[src/rtl/div_ctrl_pkg.sv]
// Shared definitions for the multicycle divider: FSM state encodings and
// handshake levels used by div_ctrl and the execute stage.
package div_ctrl_pkg;

  typedef enum logic [1:0] {
    DIV_FREE   = 2'b00,
    DIV_BYZERO = 2'b01,
    DIV_ON     = 2'b10,
    DIV_END    = 2'b11
  } div_state_e;

  localparam logic DivResultReady    = 1'b1;
  localparam logic DivResultNotReady = 1'b0;
  localparam logic DivStart          = 1'b1;
  localparam logic DivStop           = 1'b0;

  localparam int unsigned DoubleWordBus = 64;

endpackage

[src/rtl/div_ctrl_step.sv]
// One radix-2 restoring division iteration: shift the next dividend bit into
// the partial remainder and keep the difference when no borrow occurs.
module div_step #(
  parameter int unsigned WIDTH = 32
) (
  input  logic [WIDTH-1:0] r,
  input  logic [WIDTH-1:0] q,
  input  logic [WIDTH-1:0] divisor,
  output logic [WIDTH-1:0] r_next,
  output logic [WIDTH-1:0] q_next
);

  logic [WIDTH:0] shifted;
  logic [WIDTH:0] diff;

  always_comb begin
    shifted = {r, q[WIDTH-1]};
    diff    = shifted - {1'b0, divisor};
    // On a borrow the shifted value is below the divisor, so it fits WIDTH bits.
    if (!diff[WIDTH]) begin
      r_next = diff[WIDTH-1:0];
      q_next = {q[WIDTH-2:0], 1'b1};
    end else begin
      r_next = shifted[WIDTH-1:0];
      q_next = {q[WIDTH-2:0], 1'b0};
    end
  end

endmodule

[src/rtl/div_ctrl.sv]
// Multicycle DIV/DIVU sequencer: latches operand magnitudes, runs WIDTH
// restoring iterations, applies sign fix-up and holds the result for execute.
module div_ctrl
  import div_ctrl_pkg::*;
#(
  parameter int unsigned WIDTH = 32
) (
  input  logic                 clk,
  input  logic                 rst,
  input  logic                 signed_div_i,
  input  logic [WIDTH-1:0]     opdata1_i,
  input  logic [WIDTH-1:0]     opdata2_i,
  input  logic                 start_i,
  input  logic                 annul_i,
  output logic [2*WIDTH-1:0]   result_o,
  output logic                 ready_o
);

  localparam int unsigned CW = $clog2(WIDTH + 1);
  localparam logic [CW-1:0] LAST = CW'(WIDTH);

  div_state_e state, state_n;
  logic [CW-1:0]      cnt, cnt_n;
  logic [WIDTH-1:0]   r, r_n, q, q_n, dvs, dvs_n;
  logic               sa, sa_n, sb, sb_n;
  logic [2*WIDTH-1:0] result_n;
  logic               ready_n;
  logic [WIDTH-1:0]   step_r, step_q, q_fix, r_fix;

  div_step #(.WIDTH(WIDTH)) u_step (
    .r       (r),
    .q       (q),
    .divisor (dvs),
    .r_next  (step_r),
    .q_next  (step_q)
  );

  // Sign flags are only set for DIV, so DIVU passes through unchanged.
  assign q_fix = (sa ^ sb) ? -q : q;
  assign r_fix = sa ? -r : r;

  always_comb begin
    state_n  = state;
    cnt_n    = cnt;
    r_n      = r;
    q_n      = q;
    dvs_n    = dvs;
    sa_n     = sa;
    sb_n     = sb;
    result_n = result_o;
    ready_n  = ready_o;
    case (state)
      DIV_FREE: begin
        ready_n = DivResultNotReady;
        if (start_i == DivStart && !annul_i) begin
          if (opdata2_i == '0) begin
            state_n = DIV_BYZERO;
          end else begin
            state_n = DIV_ON;
            cnt_n   = '0;
            sa_n    = signed_div_i & opdata1_i[WIDTH-1];
            sb_n    = signed_div_i & opdata2_i[WIDTH-1];
            dvs_n   = (signed_div_i & opdata2_i[WIDTH-1]) ? -opdata2_i : opdata2_i;
            q_n     = (signed_div_i & opdata1_i[WIDTH-1]) ? -opdata1_i : opdata1_i;
            r_n     = '0;
          end
        end
      end
      DIV_BYZERO: begin
        result_n = '0;
        ready_n  = DivResultReady;
        state_n  = DIV_END;
      end
      DIV_ON: begin
        if (annul_i) begin
          state_n = DIV_FREE;
          ready_n = DivResultNotReady;
        end else if (cnt != LAST) begin
          r_n   = step_r;
          q_n   = step_q;
          cnt_n = cnt + 1'b1;
        end else begin
          result_n = {r_fix, q_fix};
          ready_n  = DivResultReady;
          state_n  = DIV_END;
        end
      end
      DIV_END: begin
        if (start_i == DivStop) begin
          state_n  = DIV_FREE;
          ready_n  = DivResultNotReady;
          result_n = '0;
        end
      end
      default: state_n = DIV_FREE;
    endcase
  end

  always_ff @(posedge clk) begin
    if (rst) begin
      state    <= DIV_FREE;
      cnt      <= '0;
      r        <= '0;
      q        <= '0;
      dvs      <= '0;
      sa       <= 1'b0;
      sb       <= 1'b0;
      result_o <= '0;
      ready_o  <= DivResultNotReady;
    end else begin
      state    <= state_n;
      cnt      <= cnt_n;
      r        <= r_n;
      q        <= q_n;
      dvs      <= dvs_n;
      sa       <= sa_n;
      sb       <= sb_n;
      result_o <= result_n;
      ready_o  <= ready_n;
    end
  end

endmodule

[config.mk]
export PLATFORM = asap7
export DESIGN_NAME = div_ctrl
export DESIGN_NICKNAME = d
export VERILOG_FILES = /design/src/rtl/div_ctrl_pkg.sv /design/src/rtl/div_ctrl_step.sv /design/src/rtl/div_ctrl.sv
export SDC_FILE = /design/constraint.sdc
export NUM_CORES = 1
export LEC_CHECK = 0
export BUFFER_PORTS_ARGS = -buffer_cell BUFx2_ASAP7_75t_R
export CAP_MARGIN = 40
export CORE_MARGIN = 1
export CORE_UTILIZATION = 35
export CORNER = WC
export DETAILED_ROUTE_END_ITERATION = 10
export PLACE_DENSITY = 0.52
export SLEW_MARGIN = 0
export SYNTH_ARGS = -nofsm -noshare
export SYNTH_HDL_FRONTEND = slang
export SYNTH_HIERARCHICAL = 1
export SYNTH_MINIMUM_KEEP_SIZE = 0
export SYNTH_SLANG_ARGS = --single-unit
[constraint.sdc]
# times in ps, capacitances in fF
create_clock -name clk -period 1560 [get_ports clk]
set_input_delay 156 -clock clk [delete_from_list [all_inputs] [get_ports clk]]
set_output_delay 156 -clock clk [all_outputs]
set_load 3 [all_outputs]
==> results.tsv, run 1 <==
stage	metric	value	unit
clock_network	H-tree depth	4	
timing	Worst-Margin Slew	260	ps
setup_path	critical path startpoint category	flip-flop	
clock_network	Longest Clk Path Bufs	2	
drt	WL/cell	2.49	um
logic_synthesis	Yosys warnings	33	
logic_synthesis	Main synth FF type	DFFHQNx1	
logic_synthesis	post-synthesis cell type count	43	
final_layout	fin cells	1957	
drt	Iter 0 DRT Violations	367	
drt	Via Count	15300	
setup_path	slowest CP cell	DFFHQNx1	
setup_path	critical path fanouts, max	24	
final_layout	multi-input logic area	136	sq um
die	io pins	134	
timing	clk_skew	10.7	ps
drt	first drt pass iteration count	5	
pwr	Max VDD drop	0.722	mV
timing	Final min period	847	ps
setup_path	CP Data Required Time	1655	ps
clock_network	# hold bufs at CTS	0	
timing	fmax	1.18	GHz
placed_design	Cell Area, Placed	212	sq um
final_layout	Final nets	1834	
logic_synthesis	Syn Area/Cell	0.118	sq um
pwr	combinational fraction of design power	0.293	
logic_synthesis	Seq cells post-synth	171	
pwr	clock share of power	0.364	
global_route	Global Route Usage Sum	0.0826	
logic_synthesis	Post-Synthesis Cell Area	209	sq um
logic_synthesis	Net Count, Synth	1846	
die	Die Y	26.4	um
run_status	outcome	finished, final reports clean	
die	Initial Util	0.352	
clock_network	register clock-pin slew on the reported worst setup and hold paths	20	ps
placed_design	RePlAce Congestion	0.583	
final_layout	Antenna diodes	0	
logic_synthesis	post-synth top area share	0.239	
clock_network	Worst-Skew Late Latency	120	ps
timing	Slew Viols, Final	0	
die	Rows	90	
drt	ANT nets after route	0	
final_layout	Seq. cell area	49.9	sq um
pwr	Net Sw Power	0.0000970	W
clock_network	TritonCTS clock tree	built	
placed_design	placed cell count	1925	
hold_path	Hold/Removal Path Class	flip-flop to flip-flop	
pwr	P per Cell Area	1490	nW/um^2
pwr	Power Internal	0.000227	W
final_layout	area delta synth->final	5.20	%
placed_design	Port Buffers	133	
global_route	grt total ovfl	0	
pwr	part of the power in registers	0.343	
final_layout	fraction of layout cells with a size suffix above 1	0.406	
global_route	vias in the first global route	13200	
setup_path	CP dominant cell by count	INVx1	
global_route	largest net degree at the start of global routing	70	
timing	setup TNS	0	ps
clock_network	TritonCTS buffer count	17	
die	die width	26.4	um
die	DIE AREA	699	sq um
final_layout	Finished Cell Area	220	sq um
clock_network	# resized after CTS	0	
timing	Final Hold Viols	0	
clock_network	post-CTS setup buffers	0	
final_layout	# fillers	2900	
drt	Avg Vias per Cell	7.83	
setup_path	cells along the critical path	INVx1 -> INVx1 -> FAx1 -> MAJx2 -> OA211x2 -> OR3x1 -> AO21x1 -> AND4x2 -> NOR3x1 -> OR5x1 -> XNOR2x2 -> AND3x1 -> OA21x2	
final_layout	final core utilization	0.371	
drt	# DRC	0	
drt	final wirelength	4880	um
die	core box area	593	sq um
clock_network	root buf cell	BUFx8	
setup_path	crit-path leading delay family	simple AND/OR/NAND/NOR gates	
setup_path	CP peak stage delay	109	ps
setup_path	critical path data arrival time	941	ps
logic_synthesis	register area share after synthesis	0.239	
pwr	Net Sw Frac	0.297	
timing	unrepaired setup endpoints after global routing	no	
global_route	first-pass GRT wire length	7350	um
logic_synthesis	Post-Synthesis Cells	1776	
setup_path	Worst setup EP type	flip-flop	
logic_synthesis	asr flop ratio synth	0	
logic_synthesis	Synth area leader	DFFHQNx1	
timing	Final setup viols	0	
setup_path	Setup CP Type	flip-flop to flip-flop	
timing	period utilization	0.543	
clock_network	Num Clock Sinks	171	
placed_design	hpwl dp	3840	um
timing	Slew headroom	0.189	
pwr	leakage	3010	nW
logic_synthesis	synth top area cells	DFFHQNx1 (24%), XNOR2x2 (13%), BUFx2 (5.8%)	
job	Max Cap Violations	0	
setup_path	Buffers & Inverters on Critical Path	2	
-- sequential cells by signal (all words and copies together), names as in the netlist --
| signal | count |
|---|---|
| result_o | 64 |
| dvs | 32 |
| q | 32 |
| r | 32 |
| cnt | 6 |
| state | 2 |
| ready_o | 1 |
| sa | 1 |
| sb | 1 |
-- cells by family after synthesis --
logic type | synth area share
adders and majority gates | 0.0142
buffers and inverters | 0.110
AOI/OAI and AO/OA | 0.255
DFF | 0.239
and+or+nand+nor | 0.235
xor gates and xnor gates | 0.148
-- power groups by stage --
stage,registers (W),clock network [W],logic [W]
final,0.000112,0.000119,0.0000959
after global routing,0.000112,0.000125,0.000100
after CTS,0.000112,0.000121,0.0000960
after detailed placement,0.000115,0,0.0000959
after global placement,0.000115,0,0.0000956
after floorplan,0.000114,0,0.0000880
-- cells in the final DEF (no fill, tap or decap), types with 10 or more instances in the layout --
master / instances
INVx1: 220
DFFHQNx1: 170
XNOR2x2: 164
BUFx2: 146
AND2x2: 128
AO21x1: 128
AND3x1: 96
OA21x2: 92
OA211x2: 73
OR3x1: 72
NAND2x1: 68
OAI22x1: 59
AND4x1: 46
OR4x1: 35
NOR2x1: 35
AO221x1: 27
XOR2x2: 22
MAJx2: 21
OR2x2: 20
OAI21x1: 18
AO32x1: 18
BUFx16f: 16
AOI21x1: 15
AND5x1: 13
OR5x1: 10
-- per-layer routing --
metal,up-vias,GRT usage,wire length (um)
M1,6047,-,-
M5,2,0.0201,122
M7,-,0,0
M3,744,0.135,2000
M2,8429,0.228,2400
M4,98,0.0235,357
M6,0,0,0
-- metrics by stage --
| step | power (W) | setup slack, ps | hold slack (ps) |
|---|---|---|---|
| 3_5_place_dp | 0.000211 | 652 | 77.1 |
| 4_1_cts | 0.000329 | 720 | 77.4 |
| 6_report | 0.000327 | 713 | 76.3 |
| 2_1_floorplan | 0.000202 | 823 | 74.3 |
| 5_1_grt | 0.000337 | 688 | 77.7 |
| 3_3_place_gp | 0.000211 | 657 | 76.2 |
-- synth_stat cells (6+ instances only) --
master	number
AND3x1	96
AOI21x1	15
AND4x1	46
OR3x1	72
AND2x2	128
MAJx2	21
BUFx2	167
AO21x1	128
BUFx3	7
INVx1	221
NAND2x1	68
XNOR2x2	164
OR4x1	35
DFFHQNx1	171
OR2x2	20
OAI21x1	18
AND5x1	13
AO221x1	27
AO32x1	18
AOI211x1	7
XNOR2x1	6
OA211x2	73
XOR2x2	22
OR5x1	10
NOR2x1	35
OA21x2	92
OAI22x1	59
-- final cells by class --
cell class,count,area share
timing repair buffer,147,0.0490
multi-input combinational,1205,0.619
inverter,222,0.0444
clock buffer,22,0.0284
clock inverter,10,0.00869
sequential,171,0.227
tap,180,0.0239
-- worst paths after layout --
check                                  start           end  slack, ps  depth (start not counted)
worst max-delay path                    r[0]         r[28]        713                         13
worst min-delay path            result_o[43]  result_o[43]         76                          1
worst max register to register          r[0]         r[28]        713                         13
worst min register to register  result_o[43]  result_o[43]         76                          1
(Power assumes the default switching activity.)
==> run 2: changes to the inputs <==
- clock period: 1560 -> 863 ps (I/O delays scaled with it)
==> results.tsv, run 2 (synthesis gave the netlist of run 1 again) <==
stage	metric	value	unit	change
die	Rows	90		unchanged
final_layout	Largest Register	result_o		
final_layout	Finished Cell Area	221	sq um	+0.52%
die	Initial Util	0.352		unchanged
setup_path	r2r setup slk	55	ps	-658 ps
final_layout	most frequent cells in the layout	INVx1 (220), DFFHQNx1 (170), XNOR2x2 (164), BUFx2 (158)		
pwr	Max VDD drop	1.47	mV	+100%
drt	M3 WL	2050	um	+2.7%
drt	# DRC	0		unchanged
timing	Final Hold Viols	0		unchanged
global_route	grt total ovfl	0		unchanged
clock_network	# hold bufs at CTS	0		unchanged
pwr	leakage	3060	nW	+1.6%
final_layout	fraction of layout cells with a size suffix above 1	0.410		+0.00465
drt	wl on M2	2420	um	+0.92%
final_layout	most common cell after layout, fill and taps aside	INVx1		
placed_design	Cell Area, Placed	213	sq um	+0.62%
setup_path	critical path fanouts, max	15		-38%
clock_network	# resized after CTS	0		unchanged
clock_network	TritonCTS clock tree	built		
die	DIE AREA	699	sq um	unchanged
timing	clk_skew	10.9	ps	+0.199 ps
setup_path	Crit. Startpoint	q[31]		
global_route	Global Route Usage Sum	0.0832		+0.000650
global_route	vias in the first global route	13500		+1.6%
clock_network	Worst-Skew Late Latency	117	ps	-3 ps
setup_path	CP Data Required Time	953	ps	-701 ps
drt	WL/cell	2.51	um	+0.67%
global_route	first-pass GRT wire length	7450	um	+1.4%
setup_path	critical path startpoint category	flip-flop		
pwr	P per Cell Area	2700	nW/um^2	+82%
setup_path	slowest CP cell	DFFHQNx1		
die	io pins	134		unchanged
drt	Via Count	15400		+0.43%
setup_path	cells along the critical path	INVx1 -> INVx1 -> AND2x2 -> FAx1 -> MAJx2 -> OA211x2 -> OR3x1 -> AO21x1 -> AND4x2 -> NOR3x1 -> BUFx3 -> OR3x1 -> XNOR2x2 -> AND3x1 -> OA21x2		
setup_path	critical path data arrival time	898	ps	-44 ps
die	Die Y	26.4	um	unchanged
run_status	outcome	finished, final reports clean		
setup_path	Setup CP Type	flip-flop to flip-flop		
drt	final wirelength	4950	um	+1.4%
final_layout	area delta synth->final	5.75	%	
placed_design	RePlAce Congestion	0.581		-0.27%
die	die width	26.4	um	unchanged
setup_path	CP peak stage delay	94	ps	-15 ps
pwr	Net Sw Frac	0.279		-0.0177
pwr	Power Internal	0.000428	W	+89%
setup_path	Critical R2R Launch	q[31]		
timing	unrepaired setup endpoints after global routing	no		
pwr	overall power	0.000598	W	+83%
global_route	largest net degree at the start of global routing	73		+4.3%
drt	ANT nets after route	0		unchanged
drt	Iter 0 DRT Violations	445		+21%
clock_network	post-CTS setup buffers	0		unchanged
timing	setup TNS	0	ps	unchanged
drt	Avg Vias per Cell	7.81		-0.28%
final_layout	Final nets	1850		+0.87%
hold_path	worst hold path depth	2		+1
pwr	combinational fraction of design power	0.287		-0.006
timing	Worst-Margin Slew	239	ps	-20.9 ps
clock_network	register clock-pin slew on the reported worst setup and hold paths	20	ps	about the same
setup_path	Worst setup EP type	flip-flop		
setup_path	FF-to-FF path depth	15		+2
timing	Slew headroom	0.254		+0.0654
pwr	part of the power in registers	0.339		-0.004
hold_path	worst hold endpoint	q[22]		
clock_network	TritonCTS buffer count	17		unchanged
clock_network	root buf cell	BUFx8		
die	core box area	593	sq um	unchanged
pwr	clock share of power	0.374		+0.010
hold_path	Hold/Removal Path Class	input port to flip-flop		
job	Max Cap Violations	0		unchanged
final_layout	Antenna diodes	0		unchanged
drt	M4 WL	371	um	+3.9%
drt	first drt pass iteration count	6		+1
final_layout	Largest register FFs	64		unchanged
timing	Slew Viols, Final	0		unchanged
clock_network	Num Clock Sinks	171		unchanged
timing	Final min period	808	ps	-39.1 ps
hold_path	hold_sp	rst		
setup_path	endpoint of the lowest-slack register-to-register path	r[6]		
setup_path	Buffers & Inverters on Critical Path	3		+1
placed_design	Port Buffers	133		unchanged
timing	Final setup viols	0		unchanged
setup_path	crit-path leading delay family	simple AND/OR/NAND/NOR gates		
timing	period utilization	0.936		+0.393
placed_design	hpwl dp	3890	um	+1.4%
clock_network	Longest Clk Path Bufs	2		unchanged
timing	fmax	1.24	GHz	+4.8%
clock_network	H-tree depth	4		unchanged
pwr	Net Sw Power	0.000167	W	+72%
==> run 2: per-layer routing <==
layer,GRT usage,share of wire,vias up
M4,0.0225,0.075,89
M1,-,-,6078
M3,0.141,0.41,751
M7,0,0,-
M2,0.228,0.49,8468
M5,0.0179,0.021,0
M6,0,0,0
==> run 2: worst max-delay path by stage <==
stage,endpoint,slack [ps],cells after the start
2_1_floorplan,r[9],126,14
3_3_place_gp,r[14],63,15
3_5_place_dp,r[16],58,15
4_1_cts,r[16],54,15
5_1_grt,r[5],27,15
6_report,r[6],55,15
==> run 2: metrics by stage <==
stage | hold slack (ps) | instances | util | worst slack (ps)
2_1_floorplan | 74.3 | 1776 | - | 126
3_3_place_gp | 76.2 | 1941 | 0.359 | 62.9
3_5_place_dp | 77.1 | 1941 | 0.359 | 58.0
4_1_cts | 11.0 | 1971 | 0.373 | 53.8
5_1_grt | 14.1 | 1971 | 0.373 | 27.1
6_report | 16.5 | 1971 | 0.373 | 55.4
==> run 2: final cells by class <==
type | instances | area [sq um]
clock buffers | 25 | 7.33
clock inverters | 5 | 0.656
fillers | 2956 | 372
inverters | 222 | 9.77
multi-input cells | 1205 | 136
flip-flops and latches | 171 | 49.9
well taps | 180 | 5.25
repair buffers | 163 | 12.1
==> run 2: power groups by stage <==
| stage | logic, W | clock network [W] | registers (W) |
|---|---|---|---|
| floorplan | 0.000157 | 0 | 0.000205 |
| global placement | 0.000171 | 0 | 0.000208 |
| detailed placement | 0.000171 | 0 | 0.000208 |
| CTS | 0.000171 | 0.000227 | 0.000202 |
| global route | 0.000180 | 0.000233 | 0.000203 |
| finish | 0.000171 | 0.000224 | 0.000203 |
==> run 3: changes to the inputs <==
- CORE_MARGIN: 1 -> 2
==> results.tsv, run 3 (synthesis gave the netlist of run 1 again) <==
stage	metric	value	unit	change
run_status	outcome	finished, final reports clean		
placed_design	Port Buffers	133		unchanged
final_layout	fraction of layout cells with a size suffix above 1	0.411		+0.000986
clock_network	Longest Clk Path Bufs	2		unchanged
final_layout	most frequent cells in the layout	INVx1 (220), DFFHQNx1 (170), XNOR2x2 (164), BUFx2 (160)		
pwr	P per Cell Area	2700	nW/um^2	-0.30%
pwr	combinational fraction of design power	0.290		+0.003
timing	period utilization	0.946		+0.0100
final_layout	Final nets	1852		+0.11%
global_route	first-pass GRT wire length	7650	um	+2.6%
global_route	largest net degree at the start of global routing	61		-16%
setup_path	CP Data Required Time	955	ps	+2 ps
die	core box area	585	sq um	-1.3%
die	die width	28.4	um	+7.6%
timing	unrepaired setup endpoints after global routing	no		
timing	Final Hold Viols	0		unchanged
drt	# DRC	0		unchanged
setup_path	Critical R2R Launch	q[31]		
pwr	Net Sw Power	0.000168	W	+1.0%
clock_network	Worst-Skew Late Latency	117	ps	about the same
drt	Iter 0 DRT Violations	373		-16%
global_route	vias in the first global route	13300		-1.3%
hold_path	Hold/Removal Path Class	input port to flip-flop		
pwr	Max VDD drop	1.34	mV	-9.0%
global_route	Global Route Usage Sum	0.0743		-0.00889
timing	setup TNS	0	ps	unchanged
pwr	Power Internal	0.000424	W	-0.93%
drt	M3 WL	2110	um	+2.7%
clock_network	root buf cell	BUFx8		
timing	clk_skew	9.36	ps	-1.56 ps
clock_network	post-CTS setup buffers	0		unchanged
final_layout	Finished Cell Area	221	sq um	about the same
final_layout	Largest Register	result_o		
pwr	part of the power in registers	0.339		about the same
die	Die Y	28.4	um	+7.6%
placed_design	RePlAce Congestion	0.569		-2.1%
die	Initial Util	0.357		+0.00475
job	Max Cap Violations	0		unchanged
drt	final wirelength	5120	um	+3.5%
placed_design	placed cell count	1941		unchanged
timing	worst setup margin	46.7	ps	-8.67 ps
clock_network	# resized after CTS	0		unchanged
hold_path	worst hold endpoint	q[22]		
clock_network	register clock-pin slew on the reported worst setup and hold paths	20	ps	about the same
pwr	leakage	3060	nW	about the same
final_layout	area delta synth->final	5.66	%	about the same
timing	Slew Viols, Final	0		unchanged
drt	Avg Vias per Cell	7.83		+0.34%
drt	wl on M2	2460	um	+1.6%
timing	Worst-Margin Slew	241	ps	+2.05 ps
drt	Via Count	15400		+0.39%
global_route	grt total ovfl	0		unchanged
setup_path	critical path data arrival time	909	ps	+11 ps
setup_path	r2r setup slk	47	ps	-9 ps
drt	ANT nets after route	0		unchanged
final_layout	Largest register FFs	64		unchanged
clock_network	TritonCTS buffer count	17		unchanged
die	Rows	89		-1.1%
final_layout	most common cell after layout, fill and taps aside	INVx1		
final_layout	Antenna diodes	0		unchanged
clock_network	Num Clock Sinks	171		unchanged
die	io pins	134		unchanged
setup_path	endpoint of the lowest-slack register-to-register path	r[5]		
clock_network	# hold bufs at CTS	0		unchanged
hold_path	hold_sp	rst		
pwr	clock share of power	0.371		-0.003
placed_design	hpwl dp	4070	um	+4.7%
setup_path	CP peak stage delay	96	ps	+2 ps
placed_design	pre-CTS setup slack	50.9	ps	-7.12 ps
timing	fmax	1.23	GHz	-1.1%
hold_path	worst hold path depth	2		unchanged
setup_path	slowest CP cell	DFFHQNx1		
setup_path	cells along the critical path	INVx1 -> INVx1 -> AND2x2 -> FAx1 -> MAJx2 -> OA211x2 -> OR3x1 -> AO21x1 -> AND4x2 -> NOR3x1 -> BUFx3 -> OR3x1 -> XNOR2x2 -> AND3x1 -> OA21x2		
drt	WL/cell	2.59	um	+3.4%
placed_design	Cell Area, Placed	213	sq um	about the same
clock_network	TritonCTS clock tree	built		
setup_path	Worst setup EP type	flip-flop		
clock_network	H-tree depth	4		unchanged
setup_path	critical path startpoint category	flip-flop		
setup_path	Setup CP Type	flip-flop to flip-flop		
setup_path	critical path fanouts, max	13		-2
timing	Slew headroom	0.248		-0.00639
timing	Final min period	816	ps	+8.67 ps
drt	first drt pass iteration count	4		-2
timing	Final setup viols	0		unchanged
die	DIE AREA	809	sq um	+16%
final_layout	fin cells	1972		+0.051%
setup_path	FF-to-FF path depth	15		unchanged
drt	M4 WL	414	um	+12%
pwr	Net Sw Frac	0.283		+0.00393
[run 3: changes by cell type in the layout (fill, tap and decap cells not counted)]
cell / previous run / this run
CKINVDCx5p33: 1 / 0
BUFx24: 3 / 2
INVx5: 0 / 1
INVx6: 1 / 2
BUFx2: 158 / 160
BUFx6f: 1 / 2
INVx3: 3 / 2
BUFx10: 2 / 3
[run 3: worst max-delay path by stage]
stage,slack [ps],cells past startpoint,start,end
finish,47,15,q[31],r[5]
global route,15,15,q[31],r[5]
CTS,49,15,q[31],r[17]
detailed placement,51,15,q[31],r[17]
global placement,57,15,q[31],r[5]
floorplan,126,14,r[0],r[9]
[run 3: stage by stage]
stage                      util  hold slack, ps  power (W)
final                     0.377            21.9   0.000596
after CTS                 0.377            14.9   0.000599
after detailed placement  0.364            76.3   0.000380
after global placement    0.364            76.2   0.000380
after global routing      0.377            19.1   0.000613
after floorplan               -            74.3   0.000362
[run 3: per-layer routing]
layer / global-route usage / share of wire
M3: 0.124 / 0.41
M6: 0 / 0
M5: 0.0187 / 0.026
M7: 0 / 0
M4: 0.0184 / 0.081
M2: 0.204 / 0.48
[run 3: power groups by stage]
stage	registers [W]	clock network (W)	logic (W)
floorplan	0.000205	0	0.000157
global placement	0.000208	0	0.000172
detailed placement	0.000208	0	0.000173
CTS	0.000202	0.000224	0.000173
global route	0.000202	0.000230	0.000181
finish	0.000202	0.000221	0.000173
[run 3: critical path, delay by kind of cell, from the launching register on]
family                   cells  cell delay [ps]
AND/OR/NAND/NOR              6              295
buffers and inverters        3              135
AO/OA/AOI/OAI                3              120
adder cells (fa/ha/maj)      2               98
flip-flops                   1               96
XOR/XNOR                     1               45
[run 3: cell type report]
cell class              count  area (sq um)
multi-input cells        1205           136
flip-flops and latches    171          49.9
repair buffers            165          12.3
clock buffers              26          7.17
inverters                 222          9.77
well taps                 178          5.19
clock inverters             5         0.481
fillers                  2956           364
